===== src/rtl/zii_slot_ctrl.sv =====
// Zorro II slot access controller: decodes CPU cycles against the AutoConfig bases and
// sequences RAM select, IDE/ROM chip selects, PIO strobes and DTACK on C7M.
module zii_slot_ctrl #(
  parameter int SETUP_CYC  = 1,
  parameter int STROBE_CYC = 2,
  parameter int HOLD_CYC   = 1,
  parameter int RAM_WAIT   = 0
) (
  input  logic       C7M,
  input  logic       RESET,
  input  logic       AS_CPU_n,
  input  logic       DS_n,
  input  logic       RW_n,
  input  logic [7:0] A_HIGH,
  input  logic [3:0] A_MID,
  input  logic       JP2,
  input  logic [2:0] BASE_RAM,
  input  logic [7:0] BASE_IDE,
  input  logic       RAM_CONFIGURED_n,
  input  logic       IDE_CONFIGURED_n,
  output logic       RAM_SEL_n,
  output logic       ROM_CS_n,
  output logic       IDE_CS0_n,
  output logic       IDE_CS1_n,
  output logic       IDE_IOR_n,
  output logic       IDE_IOW_n,
  output logic       DTACK_n
);

  typedef enum logic [2:0] {
    S_IDLE, S_RAM, S_SETUP, S_STROBE, S_HOLD, S_DONE, S_IGNORE
  } state_t;

  typedef enum logic [1:0] {T_RAM, T_ROM, T_CS0, T_CS1} tgt_t;

  logic   as_m_q, as_s_q, ds_m_q, ds_s_q;
  state_t state_q, state_d;
  logic [2:0] cnt_q, cnt_d;
  tgt_t   tgt_q, tgt_d;
  logic   wr_q, wr_d;
  logic   ram_sel_d, rom_cs_d, cs0_d, cs1_d, ior_d, iow_d, dtack_d;

  // 4-bit compare so a window near the top of the map does not wrap to 0
  logic [3:0] a_blk, ram_lo, ram_hi;
  logic       ram_hit, ide_hit, busy;

  assign a_blk   = {1'b0, A_HIGH[7:5]};
  assign ram_lo  = {1'b0, BASE_RAM};
  assign ram_hi  = ram_lo + (JP2 ? 4'd4 : 4'd2);
  assign ram_hit = !RAM_CONFIGURED_n && (a_blk >= ram_lo) && (a_blk < ram_hi);
  assign ide_hit = !IDE_CONFIGURED_n && (A_HIGH == BASE_IDE);
  assign busy    = state_q inside {S_RAM, S_SETUP, S_STROBE, S_HOLD};

  always_comb begin
    state_d = state_q;
    cnt_d   = cnt_q;
    tgt_d   = tgt_q;
    wr_d    = wr_q;
    if (busy && as_s_q) begin
      state_d = S_IDLE;
      cnt_d   = '0;
    end else begin
      case (state_q)
        S_IDLE: if (!as_s_q) begin
          wr_d = !RW_n;
          if (ram_hit) begin
            state_d = S_RAM;
            cnt_d   = 3'(RAM_WAIT);
            tgt_d   = T_RAM;
          end else if (ide_hit) begin
            state_d = S_SETUP;
            cnt_d   = 3'(SETUP_CYC - 1);
            tgt_d   = A_MID[3] ? T_ROM : (A_MID[0] ? T_CS1 : T_CS0);
          end else begin
            state_d = S_IGNORE;
            cnt_d   = '0;
          end
        end
        S_RAM: begin
          if (cnt_q == 3'd0) state_d = S_DONE;
          else cnt_d = cnt_q - 3'd1;
        end
        // counter parks at zero while DS is late, so SETUP stretches per cycle
        S_SETUP: begin
          if (cnt_q != 3'd0) cnt_d = cnt_q - 3'd1;
          else if (!ds_s_q) begin
            state_d = S_STROBE;
            cnt_d   = 3'(STROBE_CYC - 1);
          end
        end
        S_STROBE: begin
          if (cnt_q != 3'd0) cnt_d = cnt_q - 3'd1;
          else if (wr_q) begin
            state_d = S_HOLD;
            cnt_d   = 3'(HOLD_CYC - 1);
          end else begin
            state_d = S_DONE;
          end
        end
        S_HOLD: begin
          if (cnt_q == 3'd0) state_d = S_DONE;
          else cnt_d = cnt_q - 3'd1;
        end
        S_DONE, S_IGNORE: if (as_s_q) begin
          state_d = S_IDLE;
          cnt_d   = '0;
        end
        default: begin
          state_d = S_IDLE;
          cnt_d   = '0;
        end
      endcase
    end
  end

  // Outputs are decoded from the next state so they register alongside it
  logic cs_on, strb_on, ide_tgt;
  always_comb begin
    cs_on     = (state_d inside {S_SETUP, S_STROBE, S_HOLD}) || (state_d == S_DONE && !wr_d);
    strb_on   = (state_d == S_STROBE) || (state_d == S_DONE && !wr_d);
    ide_tgt   = (tgt_d == T_CS0) || (tgt_d == T_CS1);
    ram_sel_d = !(tgt_d == T_RAM && (state_d inside {S_RAM, S_DONE}));
    rom_cs_d  = !(strb_on && tgt_d == T_ROM && !wr_d);
    cs0_d     = !(cs_on && tgt_d == T_CS0);
    cs1_d     = !(cs_on && tgt_d == T_CS1);
    ior_d     = !(strb_on && ide_tgt && !wr_d);
    iow_d     = !(state_d == S_STROBE && ide_tgt && wr_d);
    dtack_d   = !(state_d == S_DONE);
  end

  always_ff @(posedge C7M) begin
    if (RESET) begin
      as_m_q    <= 1'b1;
      as_s_q    <= 1'b1;
      ds_m_q    <= 1'b1;
      ds_s_q    <= 1'b1;
      state_q   <= S_IDLE;
      cnt_q     <= '0;
      tgt_q     <= T_RAM;
      wr_q      <= 1'b0;
      RAM_SEL_n <= 1'b1;
      ROM_CS_n  <= 1'b1;
      IDE_CS0_n <= 1'b1;
      IDE_CS1_n <= 1'b1;
      IDE_IOR_n <= 1'b1;
      IDE_IOW_n <= 1'b1;
      DTACK_n   <= 1'b1;
    end else begin
      as_m_q    <= AS_CPU_n;
      as_s_q    <= as_m_q;
      ds_m_q    <= DS_n;
      ds_s_q    <= ds_m_q;
      state_q   <= state_d;
      cnt_q     <= cnt_d;
      tgt_q     <= tgt_d;
      wr_q      <= wr_d;
      RAM_SEL_n <= ram_sel_d;
      ROM_CS_n  <= rom_cs_d;
      IDE_CS0_n <= cs0_d;
      IDE_CS1_n <= cs1_d;
      IDE_IOR_n <= ior_d;
      IDE_IOW_n <= iow_d;
      DTACK_n   <= dtack_d;
    end
  end

endmodule


===== config.mk =====
export PLATFORM = ihp-sg13g2
export DESIGN_NAME = zii_slot_ctrl
export DESIGN_NICKNAME = d
export VERILOG_FILES = /design/src/rtl/zii_slot_ctrl.sv
export SDC_FILE = /design/constraint.sdc
export NUM_CORES = 1
export LEC_CHECK = 0
export ABC_AREA = 1
export BUFFER_PORTS_ARGS = -buffer_cell sg13g2_buf_2
export CAP_MARGIN = 20
export CORE_MARGIN = 20
export CORE_UTILIZATION = 40
export CTS_BUF_LIST = sg13g2_buf_2 sg13g2_buf_4 sg13g2_buf_8
export DETAILED_ROUTE_END_ITERATION = 16
export PLACE_DENSITY_LB_ADDON = 0.3
export SLEW_MARGIN = 20
export SYNTH_ARGS = -nofsm -noshare
export SYNTH_HDL_FRONTEND = slang
export SYNTH_SLANG_ARGS = --single-unit

===== constraint.sdc =====
create_clock -name C7M -period 3.1 [get_ports C7M]
set_clock_uncertainty 0.05 [all_clocks]
set_input_delay 0.155 -clock C7M [delete_from_list [all_inputs] [get_ports C7M]]
set_output_delay 0.155 -clock C7M [all_outputs]
set_load 0.03 [all_outputs]

==> results of run 1 <==
-- routing by layer --
| metal | vias to the layer above | wire length (um) | GRT usage, % |
|---|---|---|---|
| Metal3 | 21 | 1890 | 7.24 |
| Metal1 | 665 | - | - |
| Metal5 | - | 0 | 0 |
| Metal4 | 0 | 106 | 0 |
| Metal2 | 476 | 2030 | 10.8 |
-- flip-flops by register name, indices dropped and copies added (netlist names) --
register / cells
IDE_IOR_n: 1
as_s_q: 1
cnt_q: 3
IDE_IOW_n: 1
state_q: 3
ds_m_q: 1
ds_s_q: 1
RAM_SEL_n: 1
tgt_q: 2
as_m_q: 1
ROM_CS_n: 1
wr_q: 1
IDE_CS1_n: 1
IDE_CS0_n: 1
DTACK_n: 1
-- cell usage after synthesis --
master | instances | area, um2
inv_1 | 16 | 87.1
nor2b_1 | 5 | 45.4
inv_2 | 9 | 65.3
nand4_1 | 2 | 21.8
o21ai_1 | 8 | 72.6
tiehi | 1 | 7.26
nor2_1 | 17 | 123
nor3_2 | 2 | 32.7
nand2_2 | 13 | 142
xnor2_1 | 4 | 58.1
nand2b_1 | 12 | 109
nor3_1 | 6 | 54.4
nand3_1 | 16 | 145
a21o_1 | 1 | 12.7
dfrbpq_1 | 20 | 980
nor2_2 | 6 | 65.3
nand2_1 | 27 | 196
a21oi_1 | 8 | 72.6
and3_1 | 2 | 25.4
-- worst min-delay path by stage --
stage           start     end  cells past startpoint
6_report        RESET    wr_q                      2
5_1_grt         RESET    wr_q                      2
4_1_cts         RESET    wr_q                      2
3_5_place_dp   as_m_q  as_s_q                      1
3_3_place_gp   as_m_q  as_s_q                      1
2_1_floorplan   RESET    wr_q                      1
-- area by class of cell --
cell class / instances / area (um2) / area share [%]
inverter: 25 / 152 / 5.36
multi-input combinational: 129 / 1180 / 41.4
tie: 20 / 145 / 5.11
timing repair buffer: 35 / 318 / 11.2
clock buffer: 5 / 72.6 / 2.55
sequential: 20 / 980 / 34.5
-- through the flow --
stage          power (W)  util, %  instances  hold slack, ps
2_1_floorplan   0.000590        -        194             170
3_3_place_gp    0.000648     50.9        229             204
3_5_place_dp    0.000653     50.9        229             209
4_1_cts         0.000769     52.2        234            59.7
5_1_grt         0.000816     52.2        234            56.6
6_report        0.000761     52.2        234            69.3
-- logic make-up after synthesis --
family / share of synthesized area (%)
and+or+nand+nor: 41.5
buffers and inverters: 6.58
DFF: 42.3
AOI/OAI and AO/OA: 6.82
xor gates and xnor gates: 2.51
other: 0.313
-- worst max-delay path, delay by kind of cell, from the launching register on --
family,cells,cell delay (ps)
AO/OA/AOI/OAI,1,240
buffers and inverters,2,110
flip-flops,1,240
AND/OR/NAND/NOR,11,650
-- power breakdown --
part	internal (W)	switching, W
clock network	0.0000592	0.0000537
logic	0.0000968	0.000163
registers	0.000370	0.0000186
==> impl_metrics.py, run 1 <==
metrics = {
    "run_status": {
        "outcome": "finished clean",
    },
    "cts": {
        "cts_resized": 0,
        "cts_setup_buffers": 0,
        "cts_num_sinks": 20,
        "root_buffer": "buf_4",
        "cts_max_level": 2,
        "tritoncts": "built",
        "clkTransAtPathRegs_ps": 40,
        "clk_latency_ps": 190,
        "cts_buffers": 5,
        "clk_path_buf_depth": 2,
        "hold_buffers": 0,
    },
    "timing": {
        "setup_viol": 0,
        "fin_crit_sh_pct": 45.0,
        "slew_violations": 0,
        "slew_headroom_pct": 89.1,
        "fin_crit_ps": 1390,
        "fanout_violations": 0,
        "fmax_ghz": 0.717,
        "rsz0062_at_grt": "false",
        "finalHoldViolCount": 0,
        "tightest_slew_ps": 274,
        "fin_ws_ps": 1710,
        "tns_ps": 0,
    },
    "floorplan": {
        "fp.dieW_um": 116,
        "start_util_pct": 42.5,
        "core_area_um2": 5450,
        "die_area_um2": 13500,
        "io_pins": 38,
        "taps": 0,
        "rows": 19,
        "die_y_um": 116,
    },
    "worst_setup_path": {
        "critical-path-slowest-cell": "dfrbpq_1",
        "cpMostUsedCell": "nand2_2",
        "max_stage_delay_ps": 240,
        "cp-startpoint": "state_q[0]",
        "reg2reg_to": "IDE_CS1_n",
        "critPathRequiredTime_ps": 3120,
        "cp-end-kind": "flop",
        "reg2regPathDepth": 14,
        "critPathArrivalTime_ps": 1410,
        "setup.worst_path.end": "IDE_CS1_n",
        "crit_chain": "inv_2 -> nor2_2 -> o21ai_1 -> nand2_2 -> nand2_2 -> nand2_2 -> nor2_2 -> nand2_2 -> inv_2 -> nand3_1 -> nand2_1 -> nand2_2 -> nand2_2 -> nand2_1",
        "critPathMaxFanout": 5,
        "critPathKind": "flop to flop",
        "timing.rr.start": "state_q[0]",
        "rrSetupSlack_ps": 1710,
        "cp-start-kind": "flop",
    },
    "grt": {
        "grt_use_total_pct": 4.39,
        "antenna_found_initial": 0,
        "gr-total-overflow": 0,
        "grt_max_degree": 9,
        "grt_pass1_vias": 1204,
        "grt_first_pass_wirelength_um": 6670,
    },
    "pwr": {
        "ir_drop_uv": 4070,
        "power.density_nw_per_um2": 268,
        "p_leak_nw": 174,
    },
    "placed_design": {
        "io_buffers": 35,
        "globalplace.congestion": 0.569,
        "place_hpwl_um": 3450,
        "dpl-instance-area_um2": 2770,
        "dp_slack_ps": 1730,
    },
    "detailed_routing": {
        "via_count": 1162,
        "drc": 0,
        "wirelength_um": 4030,
        "wl_per_cell_um": 17.2,
        "drtPass1Iterations": 4,
        "drtIter0Drc": 45,
        "post_drt_via_cell_ratio": 4.97,
        "ant_nets": 0,
    },
    "layout": {
        "n_fill_cell": 337,
        "drive_gt1_share_pct": 29.9,
        "fin_nets": 267,
        "syn_to_final_growth_pct": 22.8,
        "postLayoutCellArea_um2": 2840,
        "num_antenna_cells": 0,
        "layout_commonest_cell": "buf_2",
        "final_cell_mix": "buf_2 (35), nand2_1 (27), dfrbpq_1 (20), tiehi (20), nor2_1 (17)",
    },
    "worst_hold_path": {
        "hold_path.class": "primary input to flop",
    },
    "yosys": {
        "ys_seq_area_share_pct": 42.3,
        "synth_warnings": 1,
        "synth.avg_cell_area_um2": 13.2,
        "synth_cells": 175,
        "ys_ff_latch": 20,
        "syn-cell-area_um2": 2320,
        "synth_cell_types": 19,
    },
    "flow_run": {
        "cap_viol_max_count": 0,
    },
}
Power figures use the tool's default switching activity.
==> inputs of run 2 (changes only) <==
==> constraint.sdc (replaced) <==
create_clock -name C7M -period 1.24 [get_ports C7M]
set_clock_uncertainty 0.05 [all_clocks]
set_input_delay 0.062 -clock C7M [delete_from_list [all_inputs] [get_ports C7M]]
set_output_delay 0.062 -clock C7M [all_outputs]
set_load 0.03 [all_outputs]
==> run 2 against run 1 <==
The flow now finishes with violations (negative setup slack); sequential share of layout area is 3.9 points lower; wire length is 9.9% higher; flip-flop and latch count stayed put; power grew to 2.8 times the previous value; cell count is 17% higher; setup slack worse by 1700 ps; register-to-register slack worse by 1700 ps; fmax is 10% higher; highest routed layer unchanged; via count is 9.0% higher; utilization is 7.0 points higher; final area is 13% higher.
==> impl_metrics.py, run 2 (synthesized netlist as in run 1, its figures left out) <==
metrics = {
    "cts": {
        "tritoncts": "built",
        "clkTransAtPathRegs_ps": 40,
        "cts_buffers": 5,
        "cts_num_sinks": 20,
        "clk_latency_ps": 190,
        "root_buffer": "buf_4",
        "cts_max_level": 2,
        "clk_path_buf_depth": 2,
    },
    "detailed_routing": {
        "ant_nets": 0,
        "drtIter0Drc": 41,
        "wl_per_cell_um": 16.2,
        "wirelength_um": 4420,
        "drtPass1Iterations": 4,
        "post_drt_via_cell_ratio": 4.64,
        "via_count": 1267,
        "drc": 0,
    },
    "grt": {
        "grt_first_pass_wirelength_um": 6960,
        "antenna_found_initial": 0,
        "grt_use_metal4_pct": 0,
        "grtUsagemetal2_pct": 11.0,
        "grtUsagemetal3_pct": 7.58,
        "grt-busiest-layer": "Metal2",
        "gr-total-overflow": 0,
        "grt_use_total_pct": 4.54,
        "grt_pass1_vias": 1309,
        "grt_max_degree": 9,
    },
    "timing": {
        "fmax_ghz": 0.791,
        "fanout_violations": 0,
        "fin_crit_sh_pct": 102,
        "rsz0062_at_grt": "true",
        "fin_crit_ps": 1270,
        "finalHoldViolCount": 0,
        "slew_headroom_pct": 90.2,
        "fin_ws_ps": -25.0,
        "tightest_slew_ps": 245,
        "setup_viol": 1,
        "slew_violations": 0,
    },
    "worst_setup_path": {
        "critPathRequiredTime_ps": 1260,
        "cp-start-kind": "flop",
        "reg2reg_to": "IDE_CS1_n",
        "crit_chain": "nor3_2 -> inv_2 -> nor2_2 -> inv_1 -> nor2_2 -> inv_2 -> o21ai_1 -> nand2_2 -> nor2b_1 -> nand2_2",
        "reg2regPathDepth": 10,
        "timing.rr.start": "state_q[1]",
        "critPathMaxFanout": 6,
        "critPathKind": "flop to flop",
        "critical-path-slowest-cell": "dfrbpq_2",
        "rrSetupSlack_ps": -30,
        "max_stage_delay_ps": 220,
        "critPathArrivalTime_ps": 1290,
        "cp-end-kind": "flop",
    },
    "pwr": {
        "p_seq_share_pct": 46.0,
        "total_power_w": 0.00211,
        "internal_power_w": 0.00145,
        "clock_power_share_pct": 13.6,
        "power.density_nw_per_um2": 655,
        "netSwitchingPower_w": 0.000659,
        "p_comb_share_pct": 40.4,
        "p_leak_nw": 151,
        "p_sw_share_pct": 31.2,
        "ir_drop_uv": 8520,
    },
    "floorplan": {
        "start_util_pct": 42.5,
        "fp.dieW_um": 116,
        "taps": 0,
        "core_area_um2": 5450,
        "rows": 19,
        "die_y_um": 116,
        "io_pins": 38,
        "die_area_um2": 13500,
    },
    "placed_design": {
        "io_buffers": 35,
        "globalplace.congestion": 0.567,
        "place_hpwl_um": 3640,
        "dp_slack_ps": -35.1,
    },
    "layout": {
        "num_antenna_cells": 0,
        "final_cell_mix": "buf_2 (37), buf_1 (33), nand2_1 (21), tiehi (20), nand2_2 (19)",
        "final_core_util_pct": 59.2,
        "drive_gt1_share_pct": 32.6,
        "fin_nets": 306,
        "largestRegisters": "cnt_q x3, state_q x3, tgt_q x2",
        "syn_to_final_growth_pct": 39.3,
        "layout_commonest_cell": "buf_2",
        "n_fill_cell": 326,
    },
    "worst_hold_path": {
        "min_path_cells": 4,
        "min_to": "wr_q",
        "hold_start": "RW_n",
        "hold_path.class": "primary input to flop",
    },
    "run_status": {
        "outcome": "finished, violations left",
        "failed_checks": "negative setup slack",
    },
    "flow_run": {
        "cap_viol_max_count": 0,
    },
}
==> run 2: changes by cell type in the layout (fill, tap and decap cells not counted), moves of 2 or more <==
cell / delta
dfrbpq_1: -3
dfrbpq_2: +3
dlygate4sd3_1: +3
nor2_1: -3
buf_2: +2
nor2_2: +3
nand2_1: -6
nand2_2: +6
buf_1: +33
==> run 2: worst max-delay path: cells and delay by family (launching register included) <==
| family | cells | cell delay [ps] |
|---|---|---|
| AND/OR/NAND/NOR | 6 | 540 |
| flip-flops | 1 | 220 |
| AO/OA/AOI/OAI | 1 | 210 |
| buffers and inverters | 3 | 140 |
==> run 2: worst max path at each step <==
| stage | from | end | slack [ps] | depth (start not counted) |
|---|---|---|---|---|
| 2_1_floorplan | state_q[0] | IDE_CS1_n | 50 | 14 |
| 4_1_cts | state_q[1] | IDE_CS0_n | 0.7 | 14 |
| 3_5_place_dp | state_q[1] | IDE_CS0_n | -40 | 14 |
| 3_3_place_gp | state_q[1] | ROM_CS_n | -10 | 9 |
| 6_report | state_q[1] | IDE_CS1_n | -30 | 10 |
| 5_1_grt | state_q[1] | IDE_CS1_n | -120 | 10 |
==> run 2: what timing repair did <==
action	4_1_cts	5_1_grt
resized for setup	6	12
setup buffers	4	6
cloned	0	0
endpoints found under the setup margin	6	10
pin swaps	6	12
hold endpoints to repair	3	0
hold buffers	3	0
==> run 2: routing by layer <==
metal	up-vias	wire length, um
Metal1	745	-
Metal2	510	2410
Metal3	12	1980
Metal4	0	34
Metal5	-	0
==> run 2: power groups by stage <==
| stage | Clock [W] | Sequential, W | Combinational, W |
|---|---|---|---|
| 2_1_floorplan | 0 | 0.000983 | 0.000492 |
| 3_3_place_gp | 0 | 0.000973 | 0.000772 |
| 3_5_place_dp | 0 | 0.000973 | 0.000779 |
| 4_1_cts | 0.000297 | 0.000970 | 0.000814 |
| 5_1_grt | 0.000321 | 0.000975 | 0.000953 |
| 6_report | 0.000286 | 0.000971 | 0.000853 |
==> run 2: area by class of cell <==
type,instances,area [um2],share of cell area (%)
Clock buffer,5,72.6,2.25
Multi-Input combinational cell,129,1220,38.0
Inverter,25,158,4.90
Timing Repair Buffer,74,639,19.8
Tie cell,20,145,4.50
Sequential cell,20,985,30.6
==> run 2: stage by stage <==
| stage | cells | setup TNS, ps | instance area [um2] | hold WS (ps) |
|---|---|---|---|---|
| after floorplan | 194 | 0 | 2450 | 76.6 |
| after global placement | 256 | -26.3 | 2970 | 167 |
| after detailed placement | 256 | -93.2 | 2970 | 167 |
| after CTS | 268 | 0 | 3140 | 97.3 |
| after global routing | 273 | -563 | 3220 | 115 |
| final | 273 | -25.0 | 3220 | 94.8 |
==> inputs of run 3 (changes only) <==
--- a/config.mk
+++ b/config.mk
@@ -6,7 +6,7 @@
 export NUM_CORES = 1
 export LEC_CHECK = 0
 export ABC_AREA = 1
-export BUFFER_PORTS_ARGS = -buffer_cell sg13g2_buf_2
+export BUFFER_PORTS_ARGS = -buffer_cell sg13g2_buf_4
 export CAP_MARGIN = 20
 export CORE_MARGIN = 20
 export CORE_UTILIZATION = 40
==> run 3 against run 2 <==
Final area increased by 6.6%; highest routed layer unchanged; utilization rose by 3.9 points; non-clock buffer count up 1; clock power rose by 1%; first-iteration DRC count down 39%; the run still ends with negative setup slack unresolved; flip-flop and latch count unchanged; count of clock-buffer cells in the layout unchanged; largest power group unchanged.
==> impl_metrics.py, run 3 (synthesized netlist as in run 1, its figures left out) <==
metrics = {
    "grt": {
        "grt_pass1_vias": 1301,
        "antenna_found_initial": 0,
        "grt_max_degree": 9,
        "grt_first_pass_wirelength_um": 7240,
        "gr-total-overflow": 0,
        "grt_use_total_pct": 4.75,
    },
    "layout": {
        "fin_nets": 307,
        "num_antenna_cells": 0,
        "drive_gt1_share_pct": 34.3,
        "layout_commonest_cell": "buf_4",
        "largestRegisters": "cnt_q x3, state_q x3, tgt_q x2",
        "layoutNonFillerInstCount": 274,
        "postLayoutCellArea_um2": 3440,
        "syn_to_final_growth_pct": 48.4,
        "final_cell_mix": "buf_4 (41), buf_1 (30), nand2_1 (24), tiehi (20)",
    },
    "cts": {
        "tritoncts": "built",
        "root_buffer": "buf_4",
        "clk_path_buf_depth": 2,
        "cts_num_sinks": 20,
        "clk_latency_ps": 190,
        "cts_max_level": 2,
        "cts_buffers": 5,
        "clkTransAtPathRegs_ps": 40,
    },
    "detailed_routing": {
        "post_drt_via_cell_ratio": 4.74,
        "ant_nets": 0,
        "drtPass1Iterations": 4,
        "via_count": 1298,
        "drc": 0,
        "drtIter0Drc": 25,
        "wl_per_cell_um": 16.7,
        "wirelength_um": 4570,
    },
    "floorplan": {
        "die_area_um2": 13500,
        "io_pins": 38,
        "core_area_um2": 5450,
        "start_util_pct": 42.5,
        "die_y_um": 116,
        "rows": 19,
        "taps": 0,
        "fp.dieW_um": 116,
    },
    "placed_design": {
        "place_hpwl_um": 3630,
        "dp_slack_ps": -24.4,
        "globalplace.congestion": 0.560,
        "dpl-instance-area_um2": 3150,
        "dpl.cell_count": 255,
        "io_buffers": 35,
    },
    "worst_setup_path": {
        "critPathKind": "flop to flop",
        "cp-start-kind": "flop",
        "critPathRequiredTime_ps": 1260,
        "cp-end-kind": "flop",
        "critPathArrivalTime_ps": 1280,
        "critPathMaxFanout": 6,
    },
    "timing": {
        "rsz0062_at_grt": "true",
        "fin_ws_ps": -14.6,
        "slew_violations": 0,
        "fanout_violations": 0,
        "fin_crit_sh_pct": 101,
        "tns_ps": -38.0,
        "fmax_ghz": 0.797,
        "finalHoldViolCount": 0,
        "slew_headroom_pct": 93.1,
        "setup_viol": 3,
        "fin_crit_ps": 1250,
        "tightest_slew_ps": 174,
    },
    "pwr": {
        "power.density_nw_per_um2": 638,
        "ir_drop_uv": 6730,
        "p_leak_nw": 145,
    },
    "run_status": {
        "failed_checks": "negative setup slack",
        "outcome": "finished, violations left",
    },
    "flow_run": {
        "cap_viol_max_count": 0,
    },
    "worst_hold_path": {
        "hold_path.class": "primary input to flop",
    },
}
==> run 3: cell types whose count changed in the layout (fill, tap and decap cells not counted), sizes merged <==
cell,previous run,this run
buf,76,77
==> run 3: path summary, 6_finish.rpt <==
check | from | endpoint | slack (ps) | cells past startpoint
min | RW_n | wr_q | 120 | 4
max | state_q[1] | IDE_CS1_n | -10 | 14
max reg2reg | state_q[1] | IDE_CS1_n | -10 | 14
min reg2reg | as_m_q | as_s_q | 220 | 1
==> run 3: per-stage QoR <==
step	utilization (%)	hold slack, ps	total power, W
2_1_floorplan	-	76.6	0.00147
3_3_place_gp	57.9	167	0.00177
3_5_place_dp	57.9	172	0.00178
4_1_cts	61.3	116	0.00212
5_1_grt	63.1	125	0.00233
6_report	63.1	121	0.00219
==> run 3: layout make-up <==
class                           instances  area, um2
Clock buffer                            5       72.6
Tie cell                               20        145
Sequential cell                        20        987
Multi-Input combinational cell        129       1230
Fill cell                             303       2010
Timing Repair Buffer                   75        844
Inverter                               25        158
==> run 3: report_power, final <==
part	internal, W	switching, W	total (W)
sequential	0.000931	0.0000466	0.000978
clock	0.000148	0.000142	0.000290
combinational	0.000421	0.000504	0.000925
==> run 3: worst max-delay path: stages, from the launching register on <==
cell      delay, ps
dfrbpq_2        230
nor2b_2         130
nand2_1          80
nor3_2          120
nor2b_2          50
nand2_2          40
nor2_2           30
nand2_2          50
nand2_2          50
nor2_2           70
nand2_2          60
inv_2            40
nand2_2          50
nand2_2          40
nand2_1          40
==> run 3: layer usage <==
metal   wire length [um]  global-route usage, %  vias up  share of wire [%]
Metal5                 0                      0        -                  0
Metal2              2490                   12.4      538                 55
Metal3              2010                   7.27       12                 44
Metal1                 -                      -      748                  -
Metal4                73                      0        0                1.6
==> run 3: timing repair <==
item	CTS	global route
endpoints found under the hold margin	3	0
setup buffers	5	7
setup endpoints to repair	7	12
resized for setup	7	16
pin swaps	6	12
hold buffers	3	0
